$ cat config.mk
export PLATFORM = asap7
export DESIGN_NAME = frame_capture_ctrl_flat
export DESIGN_NICKNAME = d
export VERILOG_FILES = /design/src/rtl/frame_capture_ctrl_if.sv /design/src/rtl/frame_capture_ctrl.sv /design/src/flat_wrapper.sv
export SDC_FILE = /design/constraint.sdc
export NUM_CORES = 1
export LEC_CHECK = 0
export BUFFER_PORTS_ARGS = -buffer_cell BUFx2_ASAP7_75t_R
export CELL_PAD_IN_SITES_DETAIL_PLACEMENT = 0
export CELL_PAD_IN_SITES_GLOBAL_PLACEMENT = 1
export CORE_UTILIZATION = 46
export CORNER = BC
export CTS_CLUSTER_SIZE = 10
export DETAILED_ROUTE_END_ITERATION = 6
export PLACE_DENSITY = 0.93
export SLEW_MARGIN = 30
export SYNTH_ARGS = -nofsm -noshare
export SYNTH_HDL_FRONTEND = slang
export SYNTH_SLANG_ARGS = --single-unit
$ cat constraint.sdc
# times in ps, capacitances in fF
create_clock -name i_clk -period 400 [get_ports i_clk]
set_clock_uncertainty 5 [all_clocks]
set_input_delay 100 -clock i_clk [delete_from_list [all_inputs] [get_ports i_clk]]
set_output_delay 100 -clock i_clk [all_outputs]
set_load 3 [all_outputs]
$ cat src/rtl/frame_capture_ctrl_if.sv
// Video/control bundle for frame_capture_ctrl: slave = sequencer side,
// master = source/host side driving beats and commands.
interface frame_capture_ctrl_if;
   logic        i_start;
   logic        i_abort;
   logic [7:0]  i_skip_frames;
   logic [7:0]  i_capture_frames;
   logic        i_hsync;
   logic        i_vsync;
   logic        i_pixel_valid;
   logic [63:0] i_pixel_data;
   logic        o_pixel_valid;
   logic [63:0] o_pixel_data;
   logic        o_frame_start;
   logic        o_frame_end;
   logic [7:0]  o_frame_idx;
   logic        o_busy;
   logic        o_done;
   logic        o_err_geom;

   modport master (
      output i_start, i_abort, i_skip_frames, i_capture_frames,
             i_hsync, i_vsync, i_pixel_valid, i_pixel_data,
      input  o_pixel_valid, o_pixel_data, o_frame_start, o_frame_end,
             o_frame_idx, o_busy, o_done, o_err_geom
   );

   modport slave (
      input  i_start, i_abort, i_skip_frames, i_capture_frames,
             i_hsync, i_vsync, i_pixel_valid, i_pixel_data,
      output o_pixel_valid, o_pixel_data, o_frame_start, o_frame_end,
             o_frame_idx, o_busy, o_done, o_err_geom
   );
endinterface

$ cat src/rtl/frame_capture_ctrl.sv
// Frame capture sequencer: align to vsync, skip leading frames, forward N frames.
// Optional line/frame geometry checking is built when FRAME_CAP_GEOM_CHECK_EN is defined.
module frame_capture_ctrl #(
   parameter int unsigned IMG_WIDTH       = 1920,
   parameter int unsigned IMG_HEIGHT      = 1080,
   parameter int unsigned PIXEL_PER_CLOCK = 4,
   parameter int unsigned CNT_W           = 16
) (
   input  logic                 i_clk,
   input  logic                 i_rst,
   frame_capture_ctrl_if.slave  bus
);

   typedef enum logic [2:0] {
      ST_IDLE,
      ST_ARM,
      ST_SKIP,
      ST_CAPTURE,
      ST_DONE
   } state_e;

   state_e      state_q, state_d;
   logic [7:0]  skip_q, skip_d;
   logic [7:0]  cap_q, cap_d;
   logic [7:0]  skip_cnt_q, skip_cnt_d;
   logic [7:0]  idx_q, idx_d;
   logic        done_q, done_d;
   logic        busy_q, busy_d;
   logic        fs_q, fs_d;
   logic        fe_q, fe_d;
   logic        pv_q, pv_d;
   logic [63:0] pd_q, pd_d;
   logic        vsync_d1_q;
   logic        err_q;

   logic        vrise, vfall;
   logic        fwd;
   logic        arm_go;
   logic        err_clr;

   assign vrise = bus.i_vsync & ~vsync_d1_q;
   assign vfall = ~bus.i_vsync & vsync_d1_q;

   always_comb begin
      state_d    = state_q;
      skip_d     = skip_q;
      cap_d      = cap_q;
      skip_cnt_d = skip_cnt_q;
      idx_d      = idx_q;
      done_d     = done_q;
      fs_d       = 1'b0;
      fe_d       = 1'b0;
      fwd        = 1'b0;
      arm_go     = 1'b0;
      err_clr    = 1'b0;

      // Abort wins over every other command, including a same-cycle start.
      if (bus.i_abort) begin
         state_d = ST_IDLE;
      end else begin
         unique case (state_q)
            ST_IDLE, ST_DONE: begin
               if (bus.i_start) begin
                  skip_d     = bus.i_skip_frames;
                  cap_d      = bus.i_capture_frames;
                  skip_cnt_d = '0;
                  idx_d      = '0;
                  err_clr    = 1'b1;
                  if (bus.i_capture_frames == 8'd0) begin
                     state_d = ST_DONE;
                     done_d  = 1'b1;
                  end else begin
                     state_d = ST_ARM;
                     done_d  = 1'b0;
                  end
               end
            end
            ST_ARM: begin
               if (vrise) begin
                  if (skip_cnt_q < skip_q) begin
                     state_d    = ST_SKIP;
                     skip_cnt_d = skip_cnt_q + 8'd1;
                  end else begin
                     state_d = ST_CAPTURE;
                     fs_d    = 1'b1;
                     arm_go  = 1'b1;
                     fwd     = bus.i_pixel_valid & bus.i_vsync;
                  end
               end
            end
            ST_SKIP: begin
               if (vfall) begin
                  state_d = ST_ARM;
               end
            end
            ST_CAPTURE: begin
               fwd = bus.i_pixel_valid & bus.i_vsync;
               if (vfall) begin
                  fe_d = 1'b1;
                  if (idx_q + 8'd1 == cap_q) begin
                     state_d = ST_DONE;
                     done_d  = 1'b1;
                  end else begin
                     state_d = ST_ARM;
                     idx_d   = idx_q + 8'd1;
                  end
               end
            end
            default: state_d = ST_IDLE;
         endcase
      end

      busy_d = (state_d == ST_ARM) || (state_d == ST_SKIP) || (state_d == ST_CAPTURE);
      pv_d   = fwd;
      pd_d   = fwd ? bus.i_pixel_data : pd_q;
   end

   always_ff @(posedge i_clk or posedge i_rst) begin
      if (i_rst) begin
         state_q    <= ST_IDLE;
         skip_q     <= '0;
         cap_q      <= '0;
         skip_cnt_q <= '0;
         idx_q      <= '0;
         done_q     <= 1'b0;
         busy_q     <= 1'b0;
         fs_q       <= 1'b0;
         fe_q       <= 1'b0;
         pv_q       <= 1'b0;
         pd_q       <= '0;
         vsync_d1_q <= 1'b0;
      end else begin
         state_q    <= state_d;
         skip_q     <= skip_d;
         cap_q      <= cap_d;
         skip_cnt_q <= skip_cnt_d;
         idx_q      <= idx_d;
         done_q     <= done_d;
         busy_q     <= busy_d;
         fs_q       <= fs_d;
         fe_q       <= fe_d;
         pv_q       <= pv_d;
         pd_q       <= pd_d;
         vsync_d1_q <= bus.i_vsync;
      end
   end

`ifdef FRAME_CAP_GEOM_CHECK_EN
   localparam logic [CNT_W-1:0] BEATS_PER_LINE  = CNT_W'(IMG_WIDTH / PIXEL_PER_CLOCK);
   localparam logic [CNT_W-1:0] LINES_PER_FRAME = CNT_W'(IMG_HEIGHT);

   function automatic logic [CNT_W-1:0] sat_inc(input logic [CNT_W-1:0] v);
      return (v == '1) ? v : v + 1'b1;
   endfunction

   logic             hsync_d1_q;
   logic [CNT_W-1:0] beat_q, beat_d, beat_now;
   logic [CNT_W-1:0] line_q, line_d, line_now;
   logic             hfall;
   logic             err_d;

   // Counts only cover captured frames; they restart at the vsync rise that
   // opens a capture, where the coincident beat is already the first one.
   always_comb begin
      hfall    = ~bus.i_hsync & hsync_d1_q;
      beat_now = fwd ? sat_inc(beat_q) : beat_q;
      line_now = hfall ? sat_inc(line_q) : line_q;
      beat_d   = beat_q;
      line_d   = line_q;
      err_d    = err_clr ? 1'b0 : err_q;
      if (arm_go) begin
         beat_d = {{(CNT_W-1){1'b0}}, fwd};
         line_d = '0;
      end else if (state_q == ST_CAPTURE) begin
         beat_d = hfall ? '0 : beat_now;
         line_d = line_now;
         if (hfall && (beat_now != BEATS_PER_LINE)) begin
            err_d = 1'b1;
         end
         if (vfall && (line_now != LINES_PER_FRAME)) begin
            err_d = 1'b1;
         end
      end
   end

   always_ff @(posedge i_clk or posedge i_rst) begin
      if (i_rst) begin
         hsync_d1_q <= 1'b0;
         beat_q     <= '0;
         line_q     <= '0;
         err_q      <= 1'b0;
      end else begin
         hsync_d1_q <= bus.i_hsync;
         beat_q     <= beat_d;
         line_q     <= line_d;
         err_q      <= err_d;
      end
   end
`else
   logic [31:0] unused_geom_cfg;
   assign unused_geom_cfg = 32'(IMG_WIDTH + IMG_HEIGHT + PIXEL_PER_CLOCK + CNT_W)
                          ^ {31'd0, bus.i_hsync} ^ {31'd0, arm_go} ^ {31'd0, err_clr};
   assign err_q = 1'b0;
`endif

   assign bus.o_pixel_valid = pv_q;
   assign bus.o_pixel_data  = pd_q;
   assign bus.o_frame_start = fs_q;
   assign bus.o_frame_end   = fe_q;
   assign bus.o_frame_idx   = idx_q;
   assign bus.o_busy        = busy_q;
   assign bus.o_done        = done_q;
   assign bus.o_err_geom    = err_q;

endmodule

$ cat src/flat_wrapper.sv
// flat-port wrapper written by rule: the top's interface ports become plain ports
module frame_capture_ctrl_flat 
#(
   parameter int unsigned IMG_WIDTH       = 1920,
   parameter int unsigned IMG_HEIGHT      = 1080,
   parameter int unsigned PIXEL_PER_CLOCK = 4,
   parameter int unsigned CNT_W           = 16
)
  (i_clk, i_rst, bus_i_start, bus_i_abort, bus_i_skip_frames, bus_i_capture_frames, bus_i_hsync, bus_i_vsync, bus_i_pixel_valid, bus_i_pixel_data, bus_o_pixel_valid, bus_o_pixel_data, bus_o_frame_start, bus_o_frame_end, bus_o_frame_idx, bus_o_busy, bus_o_done, bus_o_err_geom);
  frame_capture_ctrl_if bus_i ();
  input  logic i_clk;
  input  logic i_rst;
  input wire logic [$bits(bus_i.i_start)-1:0] bus_i_start;
  input wire logic [$bits(bus_i.i_abort)-1:0] bus_i_abort;
  input wire logic [$bits(bus_i.i_skip_frames)-1:0] bus_i_skip_frames;
  input wire logic [$bits(bus_i.i_capture_frames)-1:0] bus_i_capture_frames;
  input wire logic [$bits(bus_i.i_hsync)-1:0] bus_i_hsync;
  input wire logic [$bits(bus_i.i_vsync)-1:0] bus_i_vsync;
  input wire logic [$bits(bus_i.i_pixel_valid)-1:0] bus_i_pixel_valid;
  input wire logic [$bits(bus_i.i_pixel_data)-1:0] bus_i_pixel_data;
  output wire logic [$bits(bus_i.o_pixel_valid)-1:0] bus_o_pixel_valid;
  output wire logic [$bits(bus_i.o_pixel_data)-1:0] bus_o_pixel_data;
  output wire logic [$bits(bus_i.o_frame_start)-1:0] bus_o_frame_start;
  output wire logic [$bits(bus_i.o_frame_end)-1:0] bus_o_frame_end;
  output wire logic [$bits(bus_i.o_frame_idx)-1:0] bus_o_frame_idx;
  output wire logic [$bits(bus_i.o_busy)-1:0] bus_o_busy;
  output wire logic [$bits(bus_i.o_done)-1:0] bus_o_done;
  output wire logic [$bits(bus_i.o_err_geom)-1:0] bus_o_err_geom;
  assign bus_i.i_start = bus_i_start;
  assign bus_i.i_abort = bus_i_abort;
  assign bus_i.i_skip_frames = bus_i_skip_frames;
  assign bus_i.i_capture_frames = bus_i_capture_frames;
  assign bus_i.i_hsync = bus_i_hsync;
  assign bus_i.i_vsync = bus_i_vsync;
  assign bus_i.i_pixel_valid = bus_i_pixel_valid;
  assign bus_i.i_pixel_data = bus_i_pixel_data;
  assign bus_o_pixel_valid = bus_i.o_pixel_valid;
  assign bus_o_pixel_data = bus_i.o_pixel_data;
  assign bus_o_frame_start = bus_i.o_frame_start;
  assign bus_o_frame_end = bus_i.o_frame_end;
  assign bus_o_frame_idx = bus_i.o_frame_idx;
  assign bus_o_busy = bus_i.o_busy;
  assign bus_o_done = bus_i.o_done;
  assign bus_o_err_geom = bus_i.o_err_geom;
  frame_capture_ctrl #(.IMG_WIDTH(IMG_WIDTH), .IMG_HEIGHT(IMG_HEIGHT), .PIXEL_PER_CLOCK(PIXEL_PER_CLOCK), .CNT_W(CNT_W)) u_core (.i_clk(i_clk), .i_rst(i_rst), .bus(bus_i));
endmodule
# Yosys cells after proc, flatten, opt, wreduce, memory -nomap -nowiden
# Index checks and enable logic that the tools add are counted.
# classes
n_div,0
mux,32
n_eq_ne,14
n_mul,0
shifts,0
add_sub_neg,2
reduce_logical,11
magnitude_cmp,1
n_bitwise,6
# op_table
operator,n
8-bit two-way mux,5
8-bit one-hot mux with 2 select lines,2
3-bit two-way mux,7
8-bit by 1-bit adder with 8-bit output (second input constant),2
1-bit two-way mux,15
5-bit AND reduction,3
3-bit by 2-bit == test with 1-bit output (second input constant),4
3-bit one-hot mux with 4 select lines,1
8-bit == test,1
8-bit logical NOT,1
8-bit < comparator,1
2-bit by 1-bit != test with 1-bit output (second input constant),4
3-bit by 1-bit == test with 1-bit output (second input constant),2
2-bit != test (second input constant),2
1-bit one-hot mux with 2 select lines,2
2-bit nonzero test,2
1-bit AND,3
3-bit == test (second input constant),1
3-bit logical NOT,1
1-bit inverter,3
3-bit AND reduction,1
1-bit logical OR,2
2-bit OR reduction,1
# totals
out_inout_bits,78
latch_bits,0
mem_bits_rw,0
inputBits,87
rom_bits,0
register_bits,105
mem_count,0

# Depth between registers and ports, before layout
# Gate-level depths: netlist of run 1.
# depth
ltp_word,9
ltp_mapped,9

# Worst setup path after synthesis of run 1
# No wires, ideal clock.
# synth_path
path_kind,input -> register
from,input bus_i_abort
to,register u_core.skip_cnt_q[7]
required_ps,380.4
path_slack_ps,128.6
setup_ps,14.6
path_buffers,1
cell_stages,8
arrival_ps,251.8
path_cell_list,BUFx2 -> INVx1 -> NAND2x1 -> AO21x1 -> OR5x1 -> AO21x1 -> XNOR2x2 -> AND2x2
# synth_between
elab_chain_len,2
# synth_rtl
item,line,source
start: declaration,flat_wrapper.sv:14,input wire logic [$bits(bus_i.i_abort)-1:0] bus_i_abort;
1-bit inverter (no line),-,
5-bit AND reduction (no line),-,
end signal: assignment,frame_capture_ctrl.sv:136,skip_cnt_q <= skip_cnt_d;
end: declaration,frame_capture_ctrl.sv:25,"logic [7:0] skip_cnt_q, skip_cnt_d;"
# No other way between the ends.
# A chain may end at the register's enable or synchronous reset.

# Worst setup path in the final report of run 1
# layout_path
from,register u_core.skip_cnt_q[1]
to,register u_core.pd_q[63] (netlist: u_core.bus.o_pixel_data[63])
# layout_between
elab_chain_len,5
# layout_rtl
item,line,source
8-bit < comparator,frame_capture_ctrl.sv:80,if (skip_cnt_q < skip_q) begin
1-bit two-way mux,frame_capture_ctrl.sv:80,
1-bit two-way mux,frame_capture_ctrl.sv:79,if (vrise) begin
1-bit one-hot mux with 2 select lines,frame_capture_ctrl.sv:61,unique case (state_q)
1-bit two-way mux,frame_capture_ctrl.sv:58,if (bus.i_abort) begin
end signal: assignment,frame_capture_ctrl.sv:143,pd_q <= pd_d;
end: declaration,frame_capture_ctrl.sv:32,"logic [63:0] pd_q, pd_d;"
# No other way between the ends.

==> results of run 1 <==
cells by family after synthesis:
| logic type | Yosys count | synth area share [%] |
|---|---|---|
| other cells | 2 | 0.105 |
| simple gates | 92 | 10.0 |
| compound gates | 192 | 26.9 |
| fa+ha+maj | 2 | 0.315 |
| xor+xnor | 14 | 2.71 |
| flops | 105 | 47.7 |
| buf+inv | 202 | 12.2 |
flip-flops by register name, indices dropped and copies added, names as in the netlist:
| register | flops |
|---|---|
| u_core.bus.o_busy | 1 |
| u_core.bus.o_done | 1 |
| u_core.bus.o_frame_end | 1 |
| u_core.bus.o_frame_idx | 8 |
| u_core.bus.o_frame_start | 1 |
| u_core.bus.o_pixel_data | 64 |
| u_core.bus.o_pixel_valid | 1 |
| u_core.cap_q | 8 |
| u_core.skip_cnt_q | 8 |
| u_core.skip_q | 8 |
| u_core.state_q | 3 |
| u_core.vsync_d1_q | 1 |
cell usage in the layout, fill, tap and decap left out, types with 12 or more instances in the layout:
| cell type | synthesis | layout |
|---|---|---|
| AND3x1 | 16 | 16 |
| AOI21x1 | 65 | 65 |
| BUFx2 | 24 | 163 |
| DFFASRHQNx1 | 105 | 105 |
| INVx1 | 164 | 163 |
| NAND2x1 | 20 | 20 |
| OA211x2 | 72 | 72 |
| OA21x2 | 18 | 18 |
| OAI21x1 | 12 | 12 |
| OR3x1 | 17 | 17 |
| TIEHIx1 | 1 | 105 |
metal layers:
metal	track usage (%)	up-vias	wire length [µm]
M3	15.2	377	779
M2	21.5	3323	702
M5	3.56	0	85
M7	0	-	0
M6	0	0	0
M1	-	2351	-
M4	2.33	83	155
synthesized netlist by cell type:
| library cell | n |
|---|---|
| INVx1 | 164 |
| DFFASRHQNx1 | 105 |
| OA211x2 | 72 |
| AOI21x1 | 65 |
| BUFx2 | 24 |
| NAND2x1 | 20 |
| OA21x2 | 18 |
| OR3x1 | 17 |
| AND3x1 | 16 |
| BUFx3 | 13 |
| OAI21x1 | 12 |
| AO21x1 | 11 |
| AND2x2 | 10 |
| OR2x2 | 10 |
| XNOR2x2 | 10 |
| NOR2x1 | 8 |
| AO221x1 | 4 |
| AO22x1 | 4 |
| OR4x1 | 3 |
| OR5x1 | 3 |
| XOR2x2 | 3 |
| AND4x1 | 2 |
| MAJx2 | 2 |
| AND4x2 | 1 |
| AO211x2 | 1 |
| AO31x2 | 1 |
| AOI211x1 | 1 |
| BUFx6f | 1 |
| NAND3x1 | 1 |
| OA222x2 | 1 |
| OA31x2 | 1 |
| OAI22x1 | 1 |
| OR4x2 | 1 |
| TIEHIx1 | 1 |
| TIELOx1 | 1 |
| XNOR2x1 | 1 |
report_power, final:
part           internal (W)  switching [W]  leakage, nW  total (W)
Sequential         0.000379      0.0000364         12.9   0.000415
Combinational     0.0000989       0.000102         45.2   0.000201
Clock             0.0000863       0.000146         1.41   0.000232
final timing paths:
kind,start,to,slack [ps],cells past startpoint
worst max-delay path,u_core.skip_cnt_q[1],u_core.bus.o_pixel_data[63],92,8
worst min-delay path,u_core.bus.o_pixel_data[31],u_core.bus.o_pixel_data[31],34,1
worst max register to register,u_core.skip_cnt_q[1],u_core.bus.o_pixel_data[63],92,8
worst min register to register,u_core.bus.o_pixel_data[31],u_core.bus.o_pixel_data[31],34,1
max in group asynchronous,i_rst,u_core.cap_q[7],225,3
min in group asynchronous,i_rst,u_core.bus.o_pixel_data[32],78,2
critical path: stages, from the launching register on:
cell	delay [ps]
DFFASRHQNx1	57
INVx1	12
OA211x2	27
OR3x1	21
AO221x1	29
AND3x1	19
BUFx3	33
OA211x2	49
AOI21x1	10
metrics by stage:
stage	hold slack (ps)	instances
after global placement	33.9	941
after detailed placement	34.2	941
final	34.4	957
after CTS	34.6	957
after global routing	35.5	957
after floorplan	33.0	713
area by class of cell:
type | instances | area [µm²] | share of cell area (%)
Clock buffer | 11 | 1.22 | 1.19
Clock inverter | 5 | 0.977 | 0.953
Inverter | 164 | 7.19 | 7.01
Multi-Input combinational cell | 300 | 33.3 | 32.5
Sequential cell | 105 | 39.8 | 38.8
Tap cell | 98 | 2.86 | 2.79
Tie cell | 106 | 4.64 | 4.52
Timing Repair Buffer | 168 | 12.5 | 12.2
==> run metrics, run 1 <==
status=complete, no violations; final hold vios=0; drt pass-1 iters=4; number of library cell types mapped by synthesis=36; DRT antenna net count=0; Critical Path Fanout Max=65; Initial Util=47.1%; vias=6,134; dominant cells by area after synthesis=DFFASRHQNx1, OA211x2, AOI21x1, INVx1, OA21x2; normalized max-slew margin=44.9%; CP Class=reg2reg; Hold Path Class=reg2reg; die area=239 µm²; # resized after CTS=0; FILL cells=978; final period utilization=77.1%; final core utilization=57.9%; unrepaired setup endpoints after global routing=no; n_diodes=0; Detail Placement HPWL=1230 µm; setup TNS=0 ps; DP Worst Slack=91.8 ps; Yosys top cell area share=47.7%; RD Place Congestion=0.547; PD cells=8270 nW/µm²; Tmin final=308 ps; Worst-Margin Slew=176 ps; Max VDD drop=2650 µV; quantity of I/O buffers inserted on ports=162; routed vias/inst=6.41; Seq/Total Area, Yosys=47.7%; leading area contributor after synthesis=DFFASRHQNx1; endpoints failing setup=0; first-pass GRT wire length=2710 µm; min setup slack post-route=91.7 ps; GRT Overall Usage=8.59%; Syn Area/Cell=0.137 µm²; Die Width=15.5 µm; clock slew at reported path FFs=23 ps; DRC=0; Area growth, synth to finish=22.9%; grt total ovfl=0; CTS Hold Bufs=0; Cell Area, Synth=83.4 µm²; critical path startpoint category=flop; DR WL/cell=1.80 µm; dpl cell area=100 µm²; largest net degree at the start of global routing=66; Syn. warnings=1; IO Count=165; drt total wl=1720 µm; Rows=49; Pins Over Slew Limit=0; fin area=103 µm²; CP endpoint kind=flop; vias in the first global route=5,532; Num Clock Sinks=105; H-Tree Level Count=3; die height=15.5 µm; number of synthesized register bits=105; share of cells above drive strength 1=36.8%; deepest clock path buffer count=2; P_leak=59.5 nW; Cells after Synth=609; TritonCTS Buffers=9; final net count=941; CP required=430 ps; Clk Latency, worst-skew pair=51 ps; fmax=3.24 GHz; CTS tree=done; post-CTS setup repair buffer count=0; core region area=177 µm²; Root Buffer=BUFx4; max cap viols=0; Arr. time, crit path=339 ps; drt initial violations=200; Power Total=0.000848 W
No activity file was read; power rests on OpenSTA's default activity.
==> run 2, diff against run 1 <==
ABC_AREA = 1   (was not set)
CORE_UTILIZATION = 40   (was 46)
PLACE_DENSITY = 0.85   (was 0.93)
clock period = 280 ps   (was 400 ps; I/O delays follow)
==> run metrics, run 2 <==
status=complete, no violations; Cell Area, Synth=89.4 µm²; commonest non-fill, non-tap cells in the layout=BUFx2, INVx1, DFFASRHQNx1, TIEHIx1, OAI21x1; M2 usage=19.7%; max reg flops=64; DRT antenna net count=0; CP endpoint kind=flop; number of synthesized register bits=105; largest net degree at the start of global routing=47; grt total ovfl=0; Detail Placement HPWL=1390 µm; n_diodes=0; share of cells above drive strength 1=29.6%; Syn Area/Cell=0.148 µm²; die height=17.0 µm; post-CTS setup repair buffer count=0; vias in the first global route=5,640; FILL cells=1,203; Seq/Total Area, Yosys=44.5%; Crit-path slowest cell=DFFASRHQNx1; commonest non-fill, non-tap cell in the layout=BUFx2; max cap viols=0; vias=6,044; Die Width=17.0 µm; Int Power=0.000875 W; fmax=3.69 GHz; routed vias/inst=6.10; unrepaired setup endpoints after global routing=no; Arr. time, crit path=306 ps; # resized after CTS=0; CP required=315 ps; Clk pwr share=23.3%; leading area contributor after synthesis=DFFASRHQNx1; normalized max-slew margin=65.1%; M3 Usage GRT=13.6%; drt total wl=1790 µm; final hold vios=0; NetSw=0.000543 W; Rows=55; top_reg_cell synth=DFFASRHQNx1; M4 GRT Util=2.14%; Hold Path Origin=bus_i_vsync; Area growth, synth to finish=25.1%; Hold Path Sink=u_core.vsync_d1_q; Max VDD drop=3680 µV; Num Clock Sinks=105; Cells after Synth=606; GRT Max-Usage Layer=M2; top-count cell post-synth=INVx1; Async S/R FF share, synth=100%; critical path startpoint category=flop; cell mode on critical path=NAND2x2; drt pass-1 iters=5; P_leak=60.0 nW; hold depth=1; final period utilization=96.8%; Synth top cells by count=INVx1, DFFASRHQNx1, OAI21x1; Yosys top cell area share=44.5%; number of library cell types mapped by synthesis=29; CTS Hold Bufs=0; DRC=0; dpl cell area=109 µm²; Initial Util=40.4%; RD Place Congestion=0.531; reg2reg start=u_core.bus.o_frame_idx[0]; DR WL/cell=1.81 µm; Worst path max stage delay=52 ps; core region area=221 µm²; setup slack, reg-to-reg=9 ps; drt initial violations=108; final net count=963; H-Tree Level Count=3; setup TNS=0 ps; Sw Share=38.3%; Syn. warnings=1; Worst-Margin Slew=112 ps; die area=287 µm²; IO Count=165; sequential group share of total power=46.5%; GRT Overall Usage=7.67%; crit-path cells=NOR2x2, NAND2x2, NOR2x2, INVx3, NAND2x2, XOR2x2, NOR2x1, NAND3x1, AOI21x1, OAI21x1, NAND2x2; CP Class=reg2reg; endpoints failing setup=0; Critical Path Fanout Max=9; Gate power share=30.2%; Clk Latency, worst-skew pair=51 ps; TritonCTS Buffers=9; quantity of I/O buffers inserted on ports=162; PD cells=12,700 nW/µm²; Hold Path Class=in2reg; fin area=112 µm²; R2R cell count=11; dominant cells by area after synthesis=DFFASRHQNx1, NAND3x1, OAI21x1, INVx1, NAND2x1; Tmin final=271 ps; Pins Over Slew Limit=0; clock slew at reported path FFs=26 ps; CTS tree=done; Root Buffer=BUFx4; first-pass GRT wire length=2860 µm; worst reg2reg path endpoint=u_core.bus.o_frame_idx[1]; deepest clock path buffer count=2
==> run 2: cell type report <==
cell class / instances / area (µm²) / area share (%)
Multi-Input combinational cell: 354 / 42.0 / 37.5
Sequential cell: 105 / 39.8 / 35.6
Timing Repair Buffer: 185 / 14.5 / 13.0
Inverter: 115 / 5.18 / 4.63
Tie cell: 106 / 4.64 / 4.14
Tap cell: 110 / 3.21 / 2.87
Clock inverter: 7 / 1.66 / 1.49
Clock buffer: 9 / 0.919 / 0.821
==> run 2: logic make-up after synthesis <==
group / after synthesis / synth area share [%]
xor gates and xnor gates: 14 / 2.54
and+or+nand+nor: 199 / 26.5
DFF: 105 / 44.5
AOI/OAI and AO/OA: 137 / 17.3
adders and majority gates: 4 / 0.587
buffers and inverters: 145 / 8.46
other: 2 / 0.0978
==> run 2: worst max-delay path by stage <==
stage                                endpoint                       from  depth (start not counted)
floorplan                   u_core.bus.o_busy                      i_rst                          1
finish              u_core.bus.o_frame_idx[1]  u_core.bus.o_frame_idx[0]                         11
global placement    u_core.bus.o_frame_idx[7]  u_core.bus.o_frame_idx[0]                         11
CTS                 u_core.bus.o_frame_idx[2]  u_core.bus.o_frame_idx[0]                         11
global route        u_core.bus.o_frame_idx[1]  u_core.bus.o_frame_idx[0]                         11
detailed placement  u_core.bus.o_frame_idx[2]  u_core.bus.o_frame_idx[0]                         11
==> run 2: power groups by stage <==
stage               Sequential, W  Combinational [W]  Clock [W]
detailed placement       0.000677           0.000431          0
global placement         0.000675           0.000428          0
floorplan                0.000676           0.000296          0
global route             0.000666           0.000450   0.000354
finish                   0.000660           0.000428   0.000330
CTS                      0.000661           0.000431   0.000337
==> run 2: stage by stage <==
step                      cells  hold slack, ps  util (%)  setup WS (ps)  power, W
final                       991            14.7      50.6           8.93   0.00142
after global routing        991            10.9      50.6          0.341   0.00147
after CTS                   991            12.3      50.6           9.46   0.00143
after detailed placement    975            33.1      49.4           11.0   0.00111
after global placement      975            32.8      49.4           12.2   0.00110
after floorplan             710            32.0         -           11.7  0.000972
==> run 2: layer usage <==
metal | share of wire, % | up-vias | routed length [µm]
M7 | 0 | - | 0
M6 | 0 | 0 | 0
M5 | 4.4 | 0 | 78
M4 | 9.6 | 73 | 171
M3 | 44 | 281 | 788
M2 | 42 | 3341 | 750
M1 | - | 2349 | -
==> run 2: worst max-delay path, delay by kind of cell, from the launching register on <==
family | cells | cell delay, ps
compound gates | 2 | 54
buf+inv | 1 | 8
simple gates | 7 | 111
xor+xnor | 1 | 22
flops | 1 | 52
==> run 3, diff against run 2 <==
CORE_UTILIZATION = 47   (was 40)
PLACE_DENSITY = 0.93   (was 0.85)
clock period = 352 ps   (was 280 ps; I/O delays follow)
==> run metrics, run 3 (synthesis gave the netlist of run 2 again) <==
status=complete, no violations; NetSw=0.000401 W; largest net degree at the start of global routing=65; DR WL/cell=1.80 µm; commonest non-fill, non-tap cell in the layout=BUFx2; sequential group share of total power=47.7%; H-Tree Level Count=3; Layout Cells excl Fill=967; routed vias/inst=6.19; Worst-Margin Slew=152 ps; CP bufs+invs=1; CTS Hold Bufs=0; fin area=109 µm²; TritonCTS Buffers=9; quantity of I/O buffers inserted on ports=162; Tmin final=300 ps; Pins Over Slew Limit=0; post-CTS setup repair buffer count=0; DRT antenna net count=0; Initial Util=48.3%; # resized after CTS=0; Max VDD drop=2790 µV; max reg flops=64; n_diodes=0; critical path startpoint category=flop; clock slew at reported path FFs=25 ps; share of cells above drive strength 1=28.5%; vias in the first global route=5,625; CP endpoint kind=flop; unrepaired setup endpoints after global routing=no; Gate power share=29.9%; core region area=185 µm²; vias=5,990; GRT Overall Usage=8.79%; Detail Placement HPWL=1350 µm; worst reg2reg path endpoint=u_core.bus.o_frame_idx[7]; endpoints failing setup=0; PD cells=10,100 nW/µm²; die area=249 µm²; RD Place Congestion=0.571; Clk Latency, worst-skew pair=51 ps; final hold vios=0; Hold Path Sink=u_core.vsync_d1_q; placed insts=952; crit-path leading delay family=simple AND/OR/NAND/NOR gates; drt initial violations=114; Num Clock Sinks=105; P_leak=58.1 nW; hold depth=1; DRC=0; FF+latch area=39.8 µm²; Clk pwr share=22.4%; Hold Path Class=in2reg; CP required=383 ps; deepest clock path buffer count=2; grt total ovfl=0; R2R cell count=11; final period utilization=85.1%; CTS tree=done; Sw Share=36.3%; normalized max-slew margin=52.4%; CP Class=reg2reg; Int Power=0.000704 W; Worst path max stage delay=67 ps; Arr. time, crit path=330 ps; crit-path cells=NOR2x2, NAND2x2, NOR2x2, INVx3, NAND2x2, XOR2x2, NOR2x1, NAND3x1, AOI21x1, OAI21x1, NAND2x2; Hold Path Origin=bus_i_vsync; setup TNS=0 ps; multi-input logic area=42.0 µm²; Power Total=0.00111 W; IO Count=165; die height=15.8 µm; Crit-path slowest cell=DFFASRHQNx1; reg2reg start=u_core.bus.o_frame_idx[1]; Root Buffer=BUFx4; setup slack, reg-to-reg=52 ps; dpl cell area=107 µm²; max cap viols=0; first-pass GRT wire length=2830 µm; cell mode on critical path=NAND2x2; Area growth, synth to finish=22.0%; commonest non-fill, non-tap cells in the layout=BUFx2, INVx1, DFFASRHQNx1, TIEHIx1, OAI21x1; Die Width=15.8 µm; Rows=50; final net count=950; drt total wl=1740 µm; drt pass-1 iters=3; Critical Path Fanout Max=9; FILL cells=1,010; fmax=3.34 GHz
run 3: changes by cell type in the layout (fill, tap and decap cells not counted):
cell | before | now
BUFx3 | 16 | 5
BUFx24 | 1 | 0
BUFx8 | 0 | 2
CKINVDCx5p33 | 1 | 0
BUFx6f | 6 | 5
BUFx2 | 162 | 163
CKINVDCx6p67 | 3 | 0
run 3: power by group through the flow:
stage	Combinational, W	Sequential, W	Clock (W)
floorplan	0.000236	0.000537	0
global placement	0.000330	0.000539	0
detailed placement	0.000333	0.000540	0
CTS	0.000334	0.000528	0.000252
global route	0.000349	0.000532	0.000265
finish	0.000331	0.000527	0.000247
run 3: per-layer routing:
metal / up-vias / routed length (µm) / global-route usage, %
M3: 324 / 784 / 15.9
M6: 0 / 0 / 0
M7: - / 0 / 0
M1: 2322 / - / -
M2: 3255 / 691 / 21.9
M4: 89 / 169 / 2.23
M5: 0 / 93 / 3.50
run 3: metrics by stage:
stage          hold slack [ps]  utilization (%)  setup slack [ps]
2_1_floorplan             32.0                -              65.7
3_3_place_gp              32.7             58.0              58.4
3_5_place_dp              33.1             58.0              57.4
4_1_cts                   32.3             58.9              55.0
5_1_grt                   29.1             58.9              44.8
6_report                  32.1             58.9              52.4
run 3: worst max path at each step:
| stage | from | to | cells after the start |
|---|---|---|---|
| after global routing | u_core.bus.o_frame_idx[1] | u_core.bus.o_frame_idx[4] | 11 |
| final | u_core.bus.o_frame_idx[1] | u_core.bus.o_frame_idx[7] | 11 |
| after floorplan | i_rst | u_core.bus.o_busy | 1 |
| after CTS | u_core.bus.o_frame_idx[1] | u_core.bus.o_frame_idx[6] | 11 |
| after global placement | bus_i_abort | u_core.bus.o_frame_idx[7] | 8 |
| after detailed placement | bus_i_abort | u_core.bus.o_frame_idx[7] | 8 |
run 3: final cells by class:
type                    instances  area share [%]
multi-input cells             354            38.5
inverters                     115            4.74
repair buffers                172            11.9
clock inverters                 3           0.267
well taps                     100            2.67
flip-flops and latches        105            36.5
clock buffers                  12            1.23
tie cells                     106            4.25
